==> src/rtl/cp0_regfile_if.sv <==
// cp0_regfile_if: exception commit bundle, MTC0/MFC0 port and feedback to exception detection
interface cp0_regfile_if;
    logic [5:0]  hw_int;
    logic        exp_en;
    logic        exl_clean;
    logic [4:0]  exp_code;
    logic [31:0] exp_epc;
    logic        exp_bd;
    logic [31:0] exp_bad_vaddr;
    logic        exp_bad_vaddr_wen;
    logic [7:0]  exp_asid;
    logic        exp_asid_en;
    logic        mtc0_wen;
    logic [4:0]  mtc0_addr;
    logic [2:0]  mtc0_sel;
    logic [31:0] mtc0_data;
    logic [4:0]  mfc0_addr;
    logic [2:0]  mfc0_sel;
    logic [31:0] mfc0_data;
    logic [31:0] epc;
    logic [31:0] ebase;
    logic        status_bev;
    logic        cause_iv;
    logic        status_exl;
    logic        allow_interrupt;
    logic [7:0]  interrupt_flag;
    logic [7:0]  entryhi_asid;

    modport master (
        output hw_int, exp_en, exl_clean, exp_code, exp_epc, exp_bd, exp_bad_vaddr,
               exp_bad_vaddr_wen, exp_asid, exp_asid_en, mtc0_wen, mtc0_addr, mtc0_sel,
               mtc0_data, mfc0_addr, mfc0_sel,
        input  mfc0_data, epc, ebase, status_bev, cause_iv, status_exl, allow_interrupt,
               interrupt_flag, entryhi_asid
    );

    modport slave (
        input  hw_int, exp_en, exl_clean, exp_code, exp_epc, exp_bd, exp_bad_vaddr,
               exp_bad_vaddr_wen, exp_asid, exp_asid_en, mtc0_wen, mtc0_addr, mtc0_sel,
               mtc0_data, mfc0_addr, mfc0_sel,
        output mfc0_data, epc, ebase, status_bev, cause_iv, status_exl, allow_interrupt,
               interrupt_flag, entryhi_asid
    );
endinterface

==> src/rtl/cp0_regfile.sv <==
// cp0_regfile: MIPS32r1 CP0 architectural state, timer and exception commit
module cp0_regfile #(
    parameter logic [31:0] PRID      = 32'h0001_8000,
    parameter int          COUNT_DIV = 2
) (
    input logic         clk,
    input logic         rst,
    cp0_regfile_if.slave bus
);
    logic        bev, exl, ie;
    logic [7:0]  im;
    logic        bd, ti, iv;
    logic [5:0]  ip_hw;
    logic [1:0]  ip_sw;
    logic [4:0]  exc_code;
    logic [31:0] epc_r, bad_vaddr, count, compare;
    logic [18:0] vpn2;
    logic [7:0]  asid;
    logic [17:0] ebase_base;
    logic        presc;

    logic        wr, ws0;
    logic        w_count, w_entryhi, w_compare, w_status, w_cause, w_epc, w_ebase;
    logic        tick, cnt_chg;
    logic [31:0] count_nxt;
    logic [31:0] status_v, cause_v, entryhi_v, ebase_v;
    logic        rs0;

    // An exception in the same cycle swallows any MTC0
    assign wr        = bus.mtc0_wen & ~bus.exp_en;
    assign ws0       = wr && bus.mtc0_sel == 3'd0;
    assign w_count   = ws0 && bus.mtc0_addr == 5'd9;
    assign w_entryhi = ws0 && bus.mtc0_addr == 5'd10;
    assign w_compare = ws0 && bus.mtc0_addr == 5'd11;
    assign w_status  = ws0 && bus.mtc0_addr == 5'd12;
    assign w_cause   = ws0 && bus.mtc0_addr == 5'd13;
    assign w_epc     = ws0 && bus.mtc0_addr == 5'd14;
    assign w_ebase   = wr && bus.mtc0_addr == 5'd15 && bus.mtc0_sel == 3'd1;

    assign tick      = (COUNT_DIV == 1) | presc;
    assign count_nxt = w_count ? bus.mtc0_data : count + {31'b0, tick};
    assign cnt_chg   = w_count | tick;

    // Count prescaler, Count/Compare, timer interrupt and sampled hardware interrupt lines
    always_ff @(posedge clk or negedge rst) begin
        if (!rst) begin
            presc   <= 1'b0;
            count   <= 32'b0;
            compare <= 32'b0;
            ti      <= 1'b0;
            ip_hw   <= 6'b0;
        end else begin
            presc   <= (w_count || COUNT_DIV == 1) ? 1'b0 : ~presc;
            count   <= count_nxt;
            if (w_compare)
                compare <= bus.mtc0_data;
            ti      <= w_compare ? 1'b0 : ti | (cnt_chg && count_nxt == compare);
            ip_hw   <= {bus.hw_int[5] | ti, bus.hw_int[4:0]};
        end
    end

    // Exception commit takes priority over ERET, which takes priority over MTC0
    always_ff @(posedge clk or negedge rst) begin
        if (!rst) begin
            bev        <= 1'b1;
            im         <= 8'b0;
            exl        <= 1'b0;
            ie         <= 1'b0;
            bd         <= 1'b0;
            iv         <= 1'b0;
            ip_sw      <= 2'b0;
            exc_code   <= 5'b0;
            epc_r      <= 32'b0;
            bad_vaddr  <= 32'b0;
            vpn2       <= 19'b0;
            asid       <= 8'b0;
            ebase_base <= 18'b0;
        end else if (bus.exp_en) begin
            exc_code <= bus.exp_code;
            exl      <= 1'b1;
            if (!exl) begin
                epc_r <= bus.exp_epc;
                bd    <= bus.exp_bd;
            end
            if (bus.exp_bad_vaddr_wen)
                bad_vaddr <= bus.exp_bad_vaddr;
            if (bus.exp_asid_en) begin
                vpn2 <= bus.exp_bad_vaddr[31:13];
                asid <= bus.exp_asid;
            end
        end else begin
            if (w_status) begin
                bev <= bus.mtc0_data[22];
                im  <= bus.mtc0_data[15:8];
                exl <= bus.mtc0_data[1] & ~bus.exl_clean;
                ie  <= bus.mtc0_data[0];
            end else if (bus.exl_clean)
                exl <= 1'b0;
            if (w_entryhi) begin
                vpn2 <= bus.mtc0_data[31:13];
                asid <= bus.mtc0_data[7:0];
            end
            if (w_cause) begin
                iv    <= bus.mtc0_data[23];
                ip_sw <= bus.mtc0_data[9:8];
            end
            if (w_epc)
                epc_r <= bus.mtc0_data;
            if (w_ebase)
                ebase_base <= bus.mtc0_data[29:12];
        end
    end

    assign status_v  = {9'b0, bev, 6'b0, im, 6'b0, exl, ie};
    assign cause_v   = {bd, ti, 6'b0, iv, 7'b0, ip_hw, ip_sw, 1'b0, exc_code, 2'b0};
    assign entryhi_v = {vpn2, 5'b0, asid};
    assign ebase_v   = {2'b10, ebase_base, 12'b0};

    // MFC0 read mux straight from current state, no write bypass
    assign rs0 = bus.mfc0_sel == 3'd0;
    always_comb begin
        bus.mfc0_data = 32'b0;
        bus.mfc0_data = (bus.mfc0_addr == 5'd15 && bus.mfc0_sel == 3'd1) ? ebase_v :
                        !rs0                    ? 32'b0     :
                        bus.mfc0_addr == 5'd8   ? bad_vaddr :
                        bus.mfc0_addr == 5'd9   ? count     :
                        bus.mfc0_addr == 5'd10  ? entryhi_v :
                        bus.mfc0_addr == 5'd11  ? compare   :
                        bus.mfc0_addr == 5'd12  ? status_v  :
                        bus.mfc0_addr == 5'd13  ? cause_v   :
                        bus.mfc0_addr == 5'd14  ? epc_r     :
                        bus.mfc0_addr == 5'd15  ? PRID      : 32'b0;
    end

    assign bus.epc             = epc_r;
    assign bus.ebase           = ebase_v;
    assign bus.status_bev      = bev;
    assign bus.cause_iv        = iv;
    assign bus.status_exl      = exl;
    assign bus.allow_interrupt = ie & ~exl;
    assign bus.interrupt_flag  = {ip_hw, ip_sw} & im;
    assign bus.entryhi_asid    = asid;
endmodule

==> src/flat_wrapper.sv <==
// flat-port wrapper written by rule: the top's interface ports become plain ports
module cp0_regfile_flat 
#(
    parameter logic [31:0] PRID      = 32'h0001_8000,
    parameter int          COUNT_DIV = 2
)
  (clk, rst, bus_hw_int, bus_exp_en, bus_exl_clean, bus_exp_code, bus_exp_epc, bus_exp_bd, bus_exp_bad_vaddr, bus_exp_bad_vaddr_wen, bus_exp_asid, bus_exp_asid_en, bus_mtc0_wen, bus_mtc0_addr, bus_mtc0_sel, bus_mtc0_data, bus_mfc0_addr, bus_mfc0_sel, bus_mfc0_data, bus_epc, bus_ebase, bus_status_bev, bus_cause_iv, bus_status_exl, bus_allow_interrupt, bus_interrupt_flag, bus_entryhi_asid);
  cp0_regfile_if bus_i ();
  input logic clk;
  input logic rst;
  input wire logic [$bits(bus_i.hw_int)-1:0] bus_hw_int;
  input wire logic [$bits(bus_i.exp_en)-1:0] bus_exp_en;
  input wire logic [$bits(bus_i.exl_clean)-1:0] bus_exl_clean;
  input wire logic [$bits(bus_i.exp_code)-1:0] bus_exp_code;
  input wire logic [$bits(bus_i.exp_epc)-1:0] bus_exp_epc;
  input wire logic [$bits(bus_i.exp_bd)-1:0] bus_exp_bd;
  input wire logic [$bits(bus_i.exp_bad_vaddr)-1:0] bus_exp_bad_vaddr;
  input wire logic [$bits(bus_i.exp_bad_vaddr_wen)-1:0] bus_exp_bad_vaddr_wen;
  input wire logic [$bits(bus_i.exp_asid)-1:0] bus_exp_asid;
  input wire logic [$bits(bus_i.exp_asid_en)-1:0] bus_exp_asid_en;
  input wire logic [$bits(bus_i.mtc0_wen)-1:0] bus_mtc0_wen;
  input wire logic [$bits(bus_i.mtc0_addr)-1:0] bus_mtc0_addr;
  input wire logic [$bits(bus_i.mtc0_sel)-1:0] bus_mtc0_sel;
  input wire logic [$bits(bus_i.mtc0_data)-1:0] bus_mtc0_data;
  input wire logic [$bits(bus_i.mfc0_addr)-1:0] bus_mfc0_addr;
  input wire logic [$bits(bus_i.mfc0_sel)-1:0] bus_mfc0_sel;
  output wire logic [$bits(bus_i.mfc0_data)-1:0] bus_mfc0_data;
  output wire logic [$bits(bus_i.epc)-1:0] bus_epc;
  output wire logic [$bits(bus_i.ebase)-1:0] bus_ebase;
  output wire logic [$bits(bus_i.status_bev)-1:0] bus_status_bev;
  output wire logic [$bits(bus_i.cause_iv)-1:0] bus_cause_iv;
  output wire logic [$bits(bus_i.status_exl)-1:0] bus_status_exl;
  output wire logic [$bits(bus_i.allow_interrupt)-1:0] bus_allow_interrupt;
  output wire logic [$bits(bus_i.interrupt_flag)-1:0] bus_interrupt_flag;
  output wire logic [$bits(bus_i.entryhi_asid)-1:0] bus_entryhi_asid;
  assign bus_i.hw_int = bus_hw_int;
  assign bus_i.exp_en = bus_exp_en;
  assign bus_i.exl_clean = bus_exl_clean;
  assign bus_i.exp_code = bus_exp_code;
  assign bus_i.exp_epc = bus_exp_epc;
  assign bus_i.exp_bd = bus_exp_bd;
  assign bus_i.exp_bad_vaddr = bus_exp_bad_vaddr;
  assign bus_i.exp_bad_vaddr_wen = bus_exp_bad_vaddr_wen;
  assign bus_i.exp_asid = bus_exp_asid;
  assign bus_i.exp_asid_en = bus_exp_asid_en;
  assign bus_i.mtc0_wen = bus_mtc0_wen;
  assign bus_i.mtc0_addr = bus_mtc0_addr;
  assign bus_i.mtc0_sel = bus_mtc0_sel;
  assign bus_i.mtc0_data = bus_mtc0_data;
  assign bus_i.mfc0_addr = bus_mfc0_addr;
  assign bus_i.mfc0_sel = bus_mfc0_sel;
  assign bus_mfc0_data = bus_i.mfc0_data;
  assign bus_epc = bus_i.epc;
  assign bus_ebase = bus_i.ebase;
  assign bus_status_bev = bus_i.status_bev;
  assign bus_cause_iv = bus_i.cause_iv;
  assign bus_status_exl = bus_i.status_exl;
  assign bus_allow_interrupt = bus_i.allow_interrupt;
  assign bus_interrupt_flag = bus_i.interrupt_flag;
  assign bus_entryhi_asid = bus_i.entryhi_asid;
  cp0_regfile #(.PRID(PRID), .COUNT_DIV(COUNT_DIV)) u_core (.clk(clk), .rst(rst), .bus(bus_i));
endmodule
==> config.mk <==
export PLATFORM = ihp-sg13g2
export DESIGN_NAME = cp0_regfile_flat
export DESIGN_NICKNAME = d
export VERILOG_FILES = /design/src/rtl/cp0_regfile_if.sv /design/src/rtl/cp0_regfile.sv /design/src/flat_wrapper.sv
export SDC_FILE = /design/constraint.sdc
export NUM_CORES = 1
export LEC_CHECK = 0
export ABC_CLOCK_PERIOD_IN_PS = 2800
export BUFFER_PORTS_ARGS = -buffer_cell sg13g2_buf_2
export CAP_MARGIN = 20
export CORE_MARGIN = 24
export CORE_UTILIZATION = 50
export DETAILED_ROUTE_END_ITERATION = 7
export GPL_TIMING_DRIVEN = 0
export PLACE_DENSITY = 0.74
export REMOVE_ABC_BUFFERS = 1
export SLEW_MARGIN = 40
export SYNTH_ARGS = -nofsm -noshare
export SYNTH_HDL_FRONTEND = slang
export SYNTH_SLANG_ARGS = --single-unit
==> constraint.sdc <==
create_clock -name clk -period 2.8 [get_ports clk]
set_input_delay 0.42 -clock clk [delete_from_list [all_inputs] [get_ports clk]]
set_output_delay 0.42 -clock clk [all_outputs]
set_load 0.03 [all_outputs]
==> ihp-sg13g2_excerpts/config.mk <==
# Excerpt of ihp-sg13g2/config.mk
# A value set with ?= is a default, which the design's own settings replace.
export DONT_USE_CELLS += \
sg13g2_lgcp_1 \
sg13g2_sighold \
sg13g2_slgcp_1 \
sg13g2_dfrbp_2
export MIN_ROUTING_LAYER    ?= Metal2
export MAX_ROUTING_LAYER    ?= Metal5
==> ihp-sg13g2_excerpts/tech.lef <==
# Excerpt of ihp-sg13g2/lef/sg13g2_tech.lef
LAYER Metal1
  TYPE ROUTING ;
  DIRECTION HORIZONTAL ;
  PITCH 0.42 ;
  WIDTH 0.16 ;
END Metal1
LAYER Metal2
  TYPE ROUTING ;
  DIRECTION VERTICAL ;
  PITCH 0.48 ;
  WIDTH 0.20 ;
END Metal2
LAYER Metal3
  TYPE ROUTING ;
  DIRECTION HORIZONTAL ;
  PITCH 0.42 ;
  WIDTH 0.20 ;
END Metal3
LAYER Metal4
  TYPE ROUTING ;
  DIRECTION VERTICAL ;
  PITCH 0.48 ;
  WIDTH 0.20 ;
END Metal4
LAYER Metal5
  TYPE ROUTING ;
  DIRECTION HORIZONTAL ;
  PITCH 0.42 ;
  WIDTH 0.20 ;
END Metal5
# Excerpt of ihp-sg13g2/lef/sg13g2_stdcell.lef
SITE CoreSite
  CLASS CORE ;
  SIZE 0.48 BY 3.78 ;
END CoreSite
==> ihp-sg13g2_excerpts/setRC.tcl <==
# Excerpt of ihp-sg13g2/setRC.tcl
# kohm/um and pF/um, for estimates until the routed wires are extracted.
set_layer_rc -layer Metal2 -resistance 2.53519E-03 -capacitance 1.69121E-04
set_layer_rc -layer Metal3 -resistance 1.54329E-03 -capacitance 1.82832E-04
set_layer_rc -layer Metal4 -resistance 6.31424E-04 -capacitance 1.66454E-04
set_layer_rc -layer Metal5 -resistance 6.84051E-04 -capacitance 8.57431E-05
set_wire_rc -signal -resistance 2.07259E-03 -capacitance 1.73072E-04
set_wire_rc -clock -resistance 2.48603E-03 -capacitance 1.44812E-04
==> ihp-sg13g2_excerpts/cells.lib <==
/* Excerpt of the cell library that the flow read, with its values unchanged. Cells: for some kinds
   of gate, the type with the most total area after synthesis. Some cells of the worst setup path
   after synthesis are included. Delay tables are given for some arcs of that path, cut to the rows
   and columns near its slews and loads. Of an arc's conditions, only those that set its delay on
   the path are kept. Everything else is left out. */
/* ihp-sg13g2/lib/sg13g2_stdcell_typ_1p20V_25C.lib */
library (sg13g2_stdcell_typ_1p20V_25C) {
  delay_model : table_lookup;
  capacitive_load_unit (1,pf);
  leakage_power_unit : "1pW";
  time_unit : "1ns";
  voltage_unit : "1V";
  nom_temperature : 25;
  nom_voltage : 1.2;
  operating_conditions (sg13g2_stdcell_typ_1p20V_25C) {
    process : 1;
    temperature : 25;
    voltage : 1.2;
  }
  lu_table_template (TIMING_DELAY_7x7ds1) {
    variable_1 : input_net_transition;
    variable_2 : total_output_net_capacitance;
  }
  cell (sg13g2_a21oi_1) {
    area : 9.072;
    cell_leakage_power : 114.477;
    pin (Y) {
      direction : "output";
      function : "!((A1*A2)+B1)";
      max_capacitance : 0.3;
    }
    pin (A1) {
      direction : "input";
      capacitance : 0.00301392;
    }
    pin (A2) {
      direction : "input";
      capacitance : 0.00304949;
    }
    pin (B1) {
      direction : "input";
      capacitance : 0.00287829;
    }
  }
  cell (sg13g2_a22oi_1) {
    area : 10.8486;
    pin (Y) {
      direction : "output";
      function : "!((A1*A2)+(B1*B2))";
      max_capacitance : 0.3;
      timing () {
        related_pin : "A2";
        timing_sense : negative_unate;
        timing_type : combinational;
        when : "(A1 * B1)";
        cell_fall (TIMING_DELAY_7x7ds1) {
          index_1 ("0.0966, 0.174, 0.3294");
          index_2 ("0.001, 0.0234");
          values ( \
            "0.0785711, 0.180684", \
            "0.0991092, 0.213344", \
            "0.128457, 0.267354" \
          );
        }
      }
    }
    pin (A1) {
      direction : "input";
      capacitance : 0.00310361;
    }
    pin (A2) {
      direction : "input";
      capacitance : 0.00309569;
    }
    pin (B1) {
      direction : "input";
      capacitance : 0.00303787;
    }
    pin (B2) {
      direction : "input";
      capacitance : 0.00301539;
    }
  }
  cell (sg13g2_and3_1) {
    area : 12.7008;
    pin (X) {
      direction : "output";
      function : "(A*B*C)";
      max_capacitance : 0.3;
      timing () {
        related_pin : "C";
        timing_sense : positive_unate;
        timing_type : combinational;
        cell_rise (TIMING_DELAY_7x7ds1) {
          index_1 ("0.0186, 0.0966");
          index_2 ("0.001, 0.0234");
          values ( \
            "0.102966, 0.178324", \
            "0.132, 0.208011" \
          );
        }
      }
    }
    pin (A) {
      direction : "input";
      capacitance : 0.00253572;
    }
    pin (B) {
      direction : "input";
      capacitance : 0.00251441;
    }
    pin (C) {
      direction : "input";
      capacitance : 0.00252248;
    }
  }
  cell (sg13g2_buf_1) {
    area : 7.2576;
    pin (X) {
      direction : "output";
      function : "A";
      max_capacitance : 0.3;
      timing () {
        related_pin : "A";
        timing_sense : positive_unate;
        timing_type : combinational;
        cell_rise (TIMING_DELAY_7x7ds1) {
          index_1 ("0.0186, 0.0966, 0.174");
          index_2 ("0.001, 0.0234, 0.039");
          values ( \
            "0.0497009, 0.115315, 0.158891", \
            "0.0829743, 0.149228, 0.192875", \
            "0.103788, 0.170779, 0.214343" \
          );
        }
      }
    }
    pin (A) {
      direction : "input";
      capacitance : 0.00226339;
    }
  }
  cell (sg13g2_dfrbpq_1) {
    area : 48.9888;
    cell_leakage_power : 510.516;
    pin (Q) {
      direction : "output";
      function : "IQ";
      max_capacitance : 0.3;
    }
    pin (CLK) {
      direction : "input";
      capacitance : 0.00276968;
    }
    pin (D) {
      direction : "input";
      capacitance : 0.00141962;
    }
    pin (RESET_B) {
      direction : "input";
      capacitance : 0.00508666;
    }
    ff (IQ,IQN) {
      clear : "RESET_B'";
      clocked_on : "CLK";
      next_state : "D";
    }
  }
  cell (sg13g2_inv_1) {
    area : 5.4432;
    pin (Y) {
      direction : "output";
      function : "!(A)";
      max_capacitance : 0.3;
      timing () {
        related_pin : "A";
        timing_sense : negative_unate;
        timing_type : combinational;
        cell_rise (TIMING_DELAY_7x7ds1) {
          index_1 ("0.0186, 0.0966, 0.174");
          index_2 ("0.001, 0.0234, 0.039");
          values ( \
            "0.0205647, 0.0848969, 0.128137", \
            "0.0398334, 0.127379, 0.172342", \
            "0.0494593, 0.16103, 0.211237" \
          );
        }
      }
    }
    pin (A) {
      direction : "input";
      capacitance : 0.00286745;
    }
  }
  cell (sg13g2_mux2_1) {
    area : 18.144;
    cell_leakage_power : 246.339;
    pin (X) {
      direction : "output";
      function : "(!S*A0)+(S*A1)";
      max_capacitance : 0.3;
    }
    pin (A0) {
      direction : "input";
      capacitance : 0.00278055;
    }
    pin (A1) {
      direction : "input";
      capacitance : 0.00288461;
    }
    pin (S) {
      direction : "input";
      capacitance : 0.00505031;
    }
  }
  cell (sg13g2_nand3b_1) {
    area : 12.7008;
    pin (Y) {
      direction : "output";
      function : "!(!A_N*B*C)";
      max_capacitance : 0.3;
      timing () {
        related_pin : "C";
        timing_sense : negative_unate;
        timing_type : combinational;
        cell_fall (TIMING_DELAY_7x7ds1) {
          index_1 ("0.0186, 0.0966");
          index_2 ("0.001, 0.0234");
          values ( \
            "0.0602347, 0.196311", \
            "0.0852217, 0.226951" \
          );
        }
      }
    }
    pin (A_N) {
      direction : "input";
      capacitance : 0.00222256;
    }
    pin (B) {
      direction : "input";
      capacitance : 0.00297309;
    }
    pin (C) {
      direction : "input";
      capacitance : 0.00298984;
    }
  }
  cell (sg13g2_nor2_1) {
    area : 7.2576;
    pin (Y) {
      direction : "output";
      function : "!(A+B)";
      max_capacitance : 0.3;
      timing () {
        related_pin : "B";
        timing_sense : negative_unate;
        timing_type : combinational;
        cell_rise (TIMING_DELAY_7x7ds1) {
          index_1 ("0.0186, 0.0966");
          index_2 ("0.001, 0.0234");
          values ( \
            "0.0354437, 0.167884", \
            "0.0583183, 0.203188" \
          );
        }
      }
    }
    pin (A) {
      direction : "input";
      capacitance : 0.00304068;
    }
    pin (B) {
      direction : "input";
      capacitance : 0.00291906;
    }
  }
}
# The excerpt's cells in the synthesized netlist
# cell_type count area_um2
set synth_cells_by_type {}
lappend synth_cells_by_type {dfrbpq_1 201 9846.7}
lappend synth_cells_by_type {mux2_1 101 1832.5}
lappend synth_cells_by_type {a21oi_1 139 1261.0}
lappend synth_cells_by_type {a22oi_1 109 1182.5}
lappend synth_cells_by_type {buf_1 102 740.3}
lappend synth_cells_by_type {nor2_1 92 667.7}
lappend synth_cells_by_type {inv_1 47 255.8}
lappend synth_cells_by_type {and3_1 13 165.1}
lappend synth_cells_by_type {nand3b_1 3 38.1}
lappend synth_cells_by_type {{other types (25)} 457 4906.1}
lappend synth_cells_by_type {total 1264 20896.0}

# Worst setup path after synthesis, arc by arc
# No wires, ideal clock.
dict set report synth_launch {
  kind {input to output}
  port_arrival_ns 0.4200
}
# cell_type arc edge_in_out in_slew_ns load_cap_pF arc_delay_ns
set synth_path_arcs {}
lappend synth_path_arcs {buf_1 {A to X} {rise to rise} 0.0000 0.0180 0.0913}
lappend synth_path_arcs {nand3b_1 {C to Y} {rise to fall} 0.0818 0.0057 0.1099}
lappend synth_path_arcs {nor2_1 {B to Y} {fall to rise} 0.0774 0.0085 0.1000}
lappend synth_path_arcs {and3_1 {C to X} {rise to rise} 0.0963 0.0023 0.1363}
lappend synth_path_arcs {buf_1 {A to X} {rise to rise} 0.0301 0.0306 0.1405}
lappend synth_path_arcs {buf_1 {A to X} {rise to rise} 0.1328 0.0310 0.1807}
lappend synth_path_arcs {a22oi_1 {A2 to Y} {rise to fall} 0.1350 0.0028 0.0975}
lappend synth_path_arcs {inv_1 {A to Y} {fall to rise} 0.0665 0.0300 0.1297}
dict set report synth_capture {
  t_arrival_ns 1.4060
  required_ns 2.3800
  slack_ns 0.9740
}

==> results.tsv <==
stage	metric	value	unit
timing	Tmin final	2.74	ns
timing	Fin. Hold Viols	0	
floorplan	Chip Width	252	µm
clock_tree	clock sinks	201	
clock_tree	Worst-Skew Late Latency	0.31	ns
global_routing	GRT Overall Usage	12.0	%
drt	via count	10700	
pwr	Leak	1180	nW
synth	Mapped Avg Cell Area	16.5	µm²
timing	final setup violating endpoints	0	
hold_path	worst min-delay path class	in2reg	
clock_tree	CTS tree	built	
clock_tree	Clock transition at path regs	0.03	ns
pwr	Sw Share	21.0	%
synth	Yosys reg bits	201	
worst_setup_path	CP cell instances	buf_2 -> buf_2 -> buf_1 -> buf_1 -> nor3_2 -> nand3_1 -> buf_1 -> nor4_2 -> buf_2 -> buf_1 -> buf_1 -> a21oi_1 -> and3_1 -> and4_1 -> nand4_1 -> o21ai_1	
worst_setup_path	crit path max fanout	8	
final_layout	# nets final	1709	
worst_setup_path	crit path buf inv count	8	
drt	initial drt markers	851	
drt	DRC violations left	0	
worst_setup_path	Critical Path RT	2.98	ns
timing	max-fanout violation count	0	
pwr	total internal power	6.19	mW
synth	synth unique cells	34	
pwr	Pwr Density	320	nW/µm²
drt	drt wl/cell	38.4	µm
floorplan	Core Region	40900	µm²
synth	register area share after synthesis	47.1	%
drt	Metal4 wire len	3.30	mm
worst_setup_path	startpoint types	input pin	
synth	Post-Syn Area	20900	µm²
timing	fin. max-slew vios	0	
clock_tree	root buf cell	buf_8	
worst_setup_path	Top cell by count, worst path	buf_1	
worst_setup_path	WS Path Type	in2reg	
drt	WL Metal3	28.6	mm
clock_tree	CTS H-tree depth	2	
final_layout	Post-Route Utilization	59.9	%
timing	RSZ-0062 raised after global routing	no	
timing	skew final	0.00975	ns
final_layout	Final Non-Filler Cells	1572	
global_routing	antenna violations before repair	0	
worst_setup_path	CP top delay family	buffers and inverters	
hold_path	Hold Path Sink	u_core.ip_hw[3]$_DFF_PN0_	
place	hpwl dp	48.7	mm
flow_run	Max-cap violations	0	
floorplan	Die Height	252	µm
drt	Initial DRT Pass Iterations	5	
floorplan	Initial Util	51.1	%
final_layout	area grow syn2layout	17.2	%
worst_setup_path	slowest CP cell	buf_1	
synth	Cells after Synth	1264	
global_routing	vias in the first global route	10800	
clock_tree	hold_buf cts	0	
pwr	sequential power share	56.1	%
worst_setup_path	RR Startpoint	u_core.count[6]$_DFF_PN0_	
worst_setup_path	Max stage delay on crit path	0.26	ns
pwr	maximum vdd drop	9.85	mV
drt	wire length on Metal2	28.5	mm
drt	Routed Antenna Nets	0	
floorplan	Placement Rows	53	
worst_setup_path	Worst Path Arrival	2.92	ns
final_layout	diode count	0	
timing	Slew headroom	75.9	%
run_status	status	finished, final reports clean	
hold_path	worst hold stages	1	
worst_setup_path	Crit. End Element	flip-flop	
final_layout	finished layout cell area	24500	µm²
drt	Vias/cell	6.82	
timing	Worst-Margin Slew	0.605	ns
place	PortBufs	240	
floorplan	Tap Cells	0	
global_routing	first-pass GRT wire length	87.0	mm
clock_tree	post-CTS setup buffer count	0	
pwr	clock group share of total power	32.2	%
worst_setup_path	r2r worst-path depth	11	
place	GP Congestion	0.585	
worst_setup_path	FF-to-FF End	u_core.ti$_DFF_PN0_	
pwr	Logic pwr share	11.8	%
place	Inst Count DP	1538	
clock_tree	Max Root-Sink Buffers	3	
timing	fmax	365	MHz
synth	synth warn	1	
floorplan	die area	63700	µm²
global_routing	maximum number of pins on one net before global-route repair	9	
worst_setup_path	FF-to-FF setup slack	0.37	ns
floorplan	I/O pin count	255	
clock_tree	total CTS buffers	31	
place	Post-DP Area	23000	µm²
drt	Total Routed Length	60.4	mm
timing	Tcrit/Tclk final	97.9	%
global_routing	GR Overflow Total	0	
hold_path	hold_sp	bus_hw_int[3]	
pwr	NetSw	1.64	mW
final_layout	share of cells above drive strength 1	18.3	%
-- area by class of cell --
type | instances | area, µm²
fill | 2131 | 16400
sequential | 201 | 9850
multi-input combinational | 884 | 9570
timing repair buffer | 391 | 3280
clock buffer | 34 | 1430
inverter | 47 | 256
tie | 14 | 102
clock inverter | 1 | 5.44
-- power by group through the flow --
stage               clock network (mW)  logic (mW)  registers, mW
floorplan                            0       0.409           4.46
global placement                     0       0.827           4.46
detailed placement                   0       0.909           4.41
CTS                               2.52       0.914           4.39
global route                      2.62        1.00           4.42
finish                            2.52       0.922           4.39
-- sequential cells by signal (all words and copies together), names as in the netlist, 5 cells and up --
signal and flops:
u_core.bus.epc 32, u_core.compare 32, u_core.count 32, u_core.exc_code 5, u_core.ip_hw 6, u_core.im 8
u_core.bus.entryhi_asid 8, u_core.ebase_base 18, u_core.bad_vaddr 32, u_core.vpn2 19
-- cells in the mapped netlist, drive strengths merged --
cell / count / share of area (%)
nand2: 74 / 2.6
nand3: 50 / 2.2
or2: 4 / 0.17
buf: 130 / 5.9
and2: 37 / 1.6
nor2b: 33 / 1.4
inv: 47 / 1.2
or3: 7 / 0.43
mux2: 101 / 8.8
nor4: 19 / 1.2
nor2: 92 / 3.2
a21oi: 139 / 6.0
nand2b: 18 / 0.78
nor3: 16 / 0.73
or4: 4 / 0.28
nand3b: 3 / 0.18
o21ai: 48 / 2.1
xor2: 22 / 1.5
a22oi: 109 / 5.7
a21o: 11 / 0.67
xnor2: 38 / 2.6
and3: 13 / 0.79
a221oi: 10 / 0.69
tiehi: 1 / 0.035
and4: 9 / 0.63
dfrbpq: 201 / 47
tielo: 1 / 0.035
nand4: 27 / 1.4
-- per-layer routing --
metal   track usage [%]  up-vias  part of all wire (%)
Metal5                0        -                  0.11
Metal2             28.0     5111                    47
Metal3             20.3      387                    47
Metal4            0.530        5                   5.5
Metal1                -     5211                     -
-- logic make-up after synthesis --
logic type	count (synthesis)	synth area share, %
DFF	201	47.1
and+or+nand+nor	406	17.6
muxes	101	8.77
buffers and inverters	177	7.16
xor gates and xnor gates	60	4.17
other	2	0.0695
AOI/OAI and AO/OA	317	15.1
-- worst max-delay path by stage --
stage | from | slack, ns | cells past startpoint | to
floorplan | bus_exp_en | -1.03 | 8 | u_core.ti$_DFF_PN0_
global placement | bus_exp_en | -3.51 | 9 | u_core.ti$_DFF_PN0_
detailed placement | bus_exp_en | -0.65 | 17 | u_core.ti$_DFF_PN0_
CTS | bus_exp_en | 0.03 | 15 | u_core.ti$_DFF_PN0_
global route | bus_exp_en | 0.004 | 16 | u_core.ti$_DFF_PN0_
finish | bus_exp_en | 0.06 | 16 | u_core.ti$_DFF_PN0_
-- per-stage QoR --
step	TNS [ns]	setup slack [ns]	hold WS (ns)	total power, mW
after floorplan	-31.54	-1.03	0.263	4.87
after global placement	-360.30	-3.51	0.272	5.29
after detailed placement	-10.14	-0.650	0.294	5.32
after CTS	0	0.0326	0.185	7.82
after global routing	0	0.00365	0.168	8.04
final	0	0.0588	0.203	7.83
-- layout by cell type, fill, tap and decap left out --
cell type	n
buf_2	245
dfrbpq_1	201
buf_1	146
a21oi_1	139
a22oi_1	109
mux2_1	101
nor2_1	92
nand2_1	74
nand3_1	50
inv_1	48
o21ai_1	48
xnor2_1	38
and2_1	37
nor2b_1	33
buf_16	29
nand4_1	27
xor2_1	22
nand2b_1	18
nor3_1	14
and3_1	13
nor4_1	13
tielo	13
a21o_1	11
a221oi_1	10
and4_1	9
or3_1	7
nor4_2	6
buf_8	5
or4_1	4
or2_1	4
nand3b_1	3
nor3_2	2
tiehi	1
-- repair_timing --
item | CTS | global route
pin swaps | 0 | 1
gates resized for setup | 3 | 5
hold endpoints to repair | 0 | 0
endpoints found under the setup margin | 7 | 1
No activity file was read; power rests on OpenSTA's default activity.
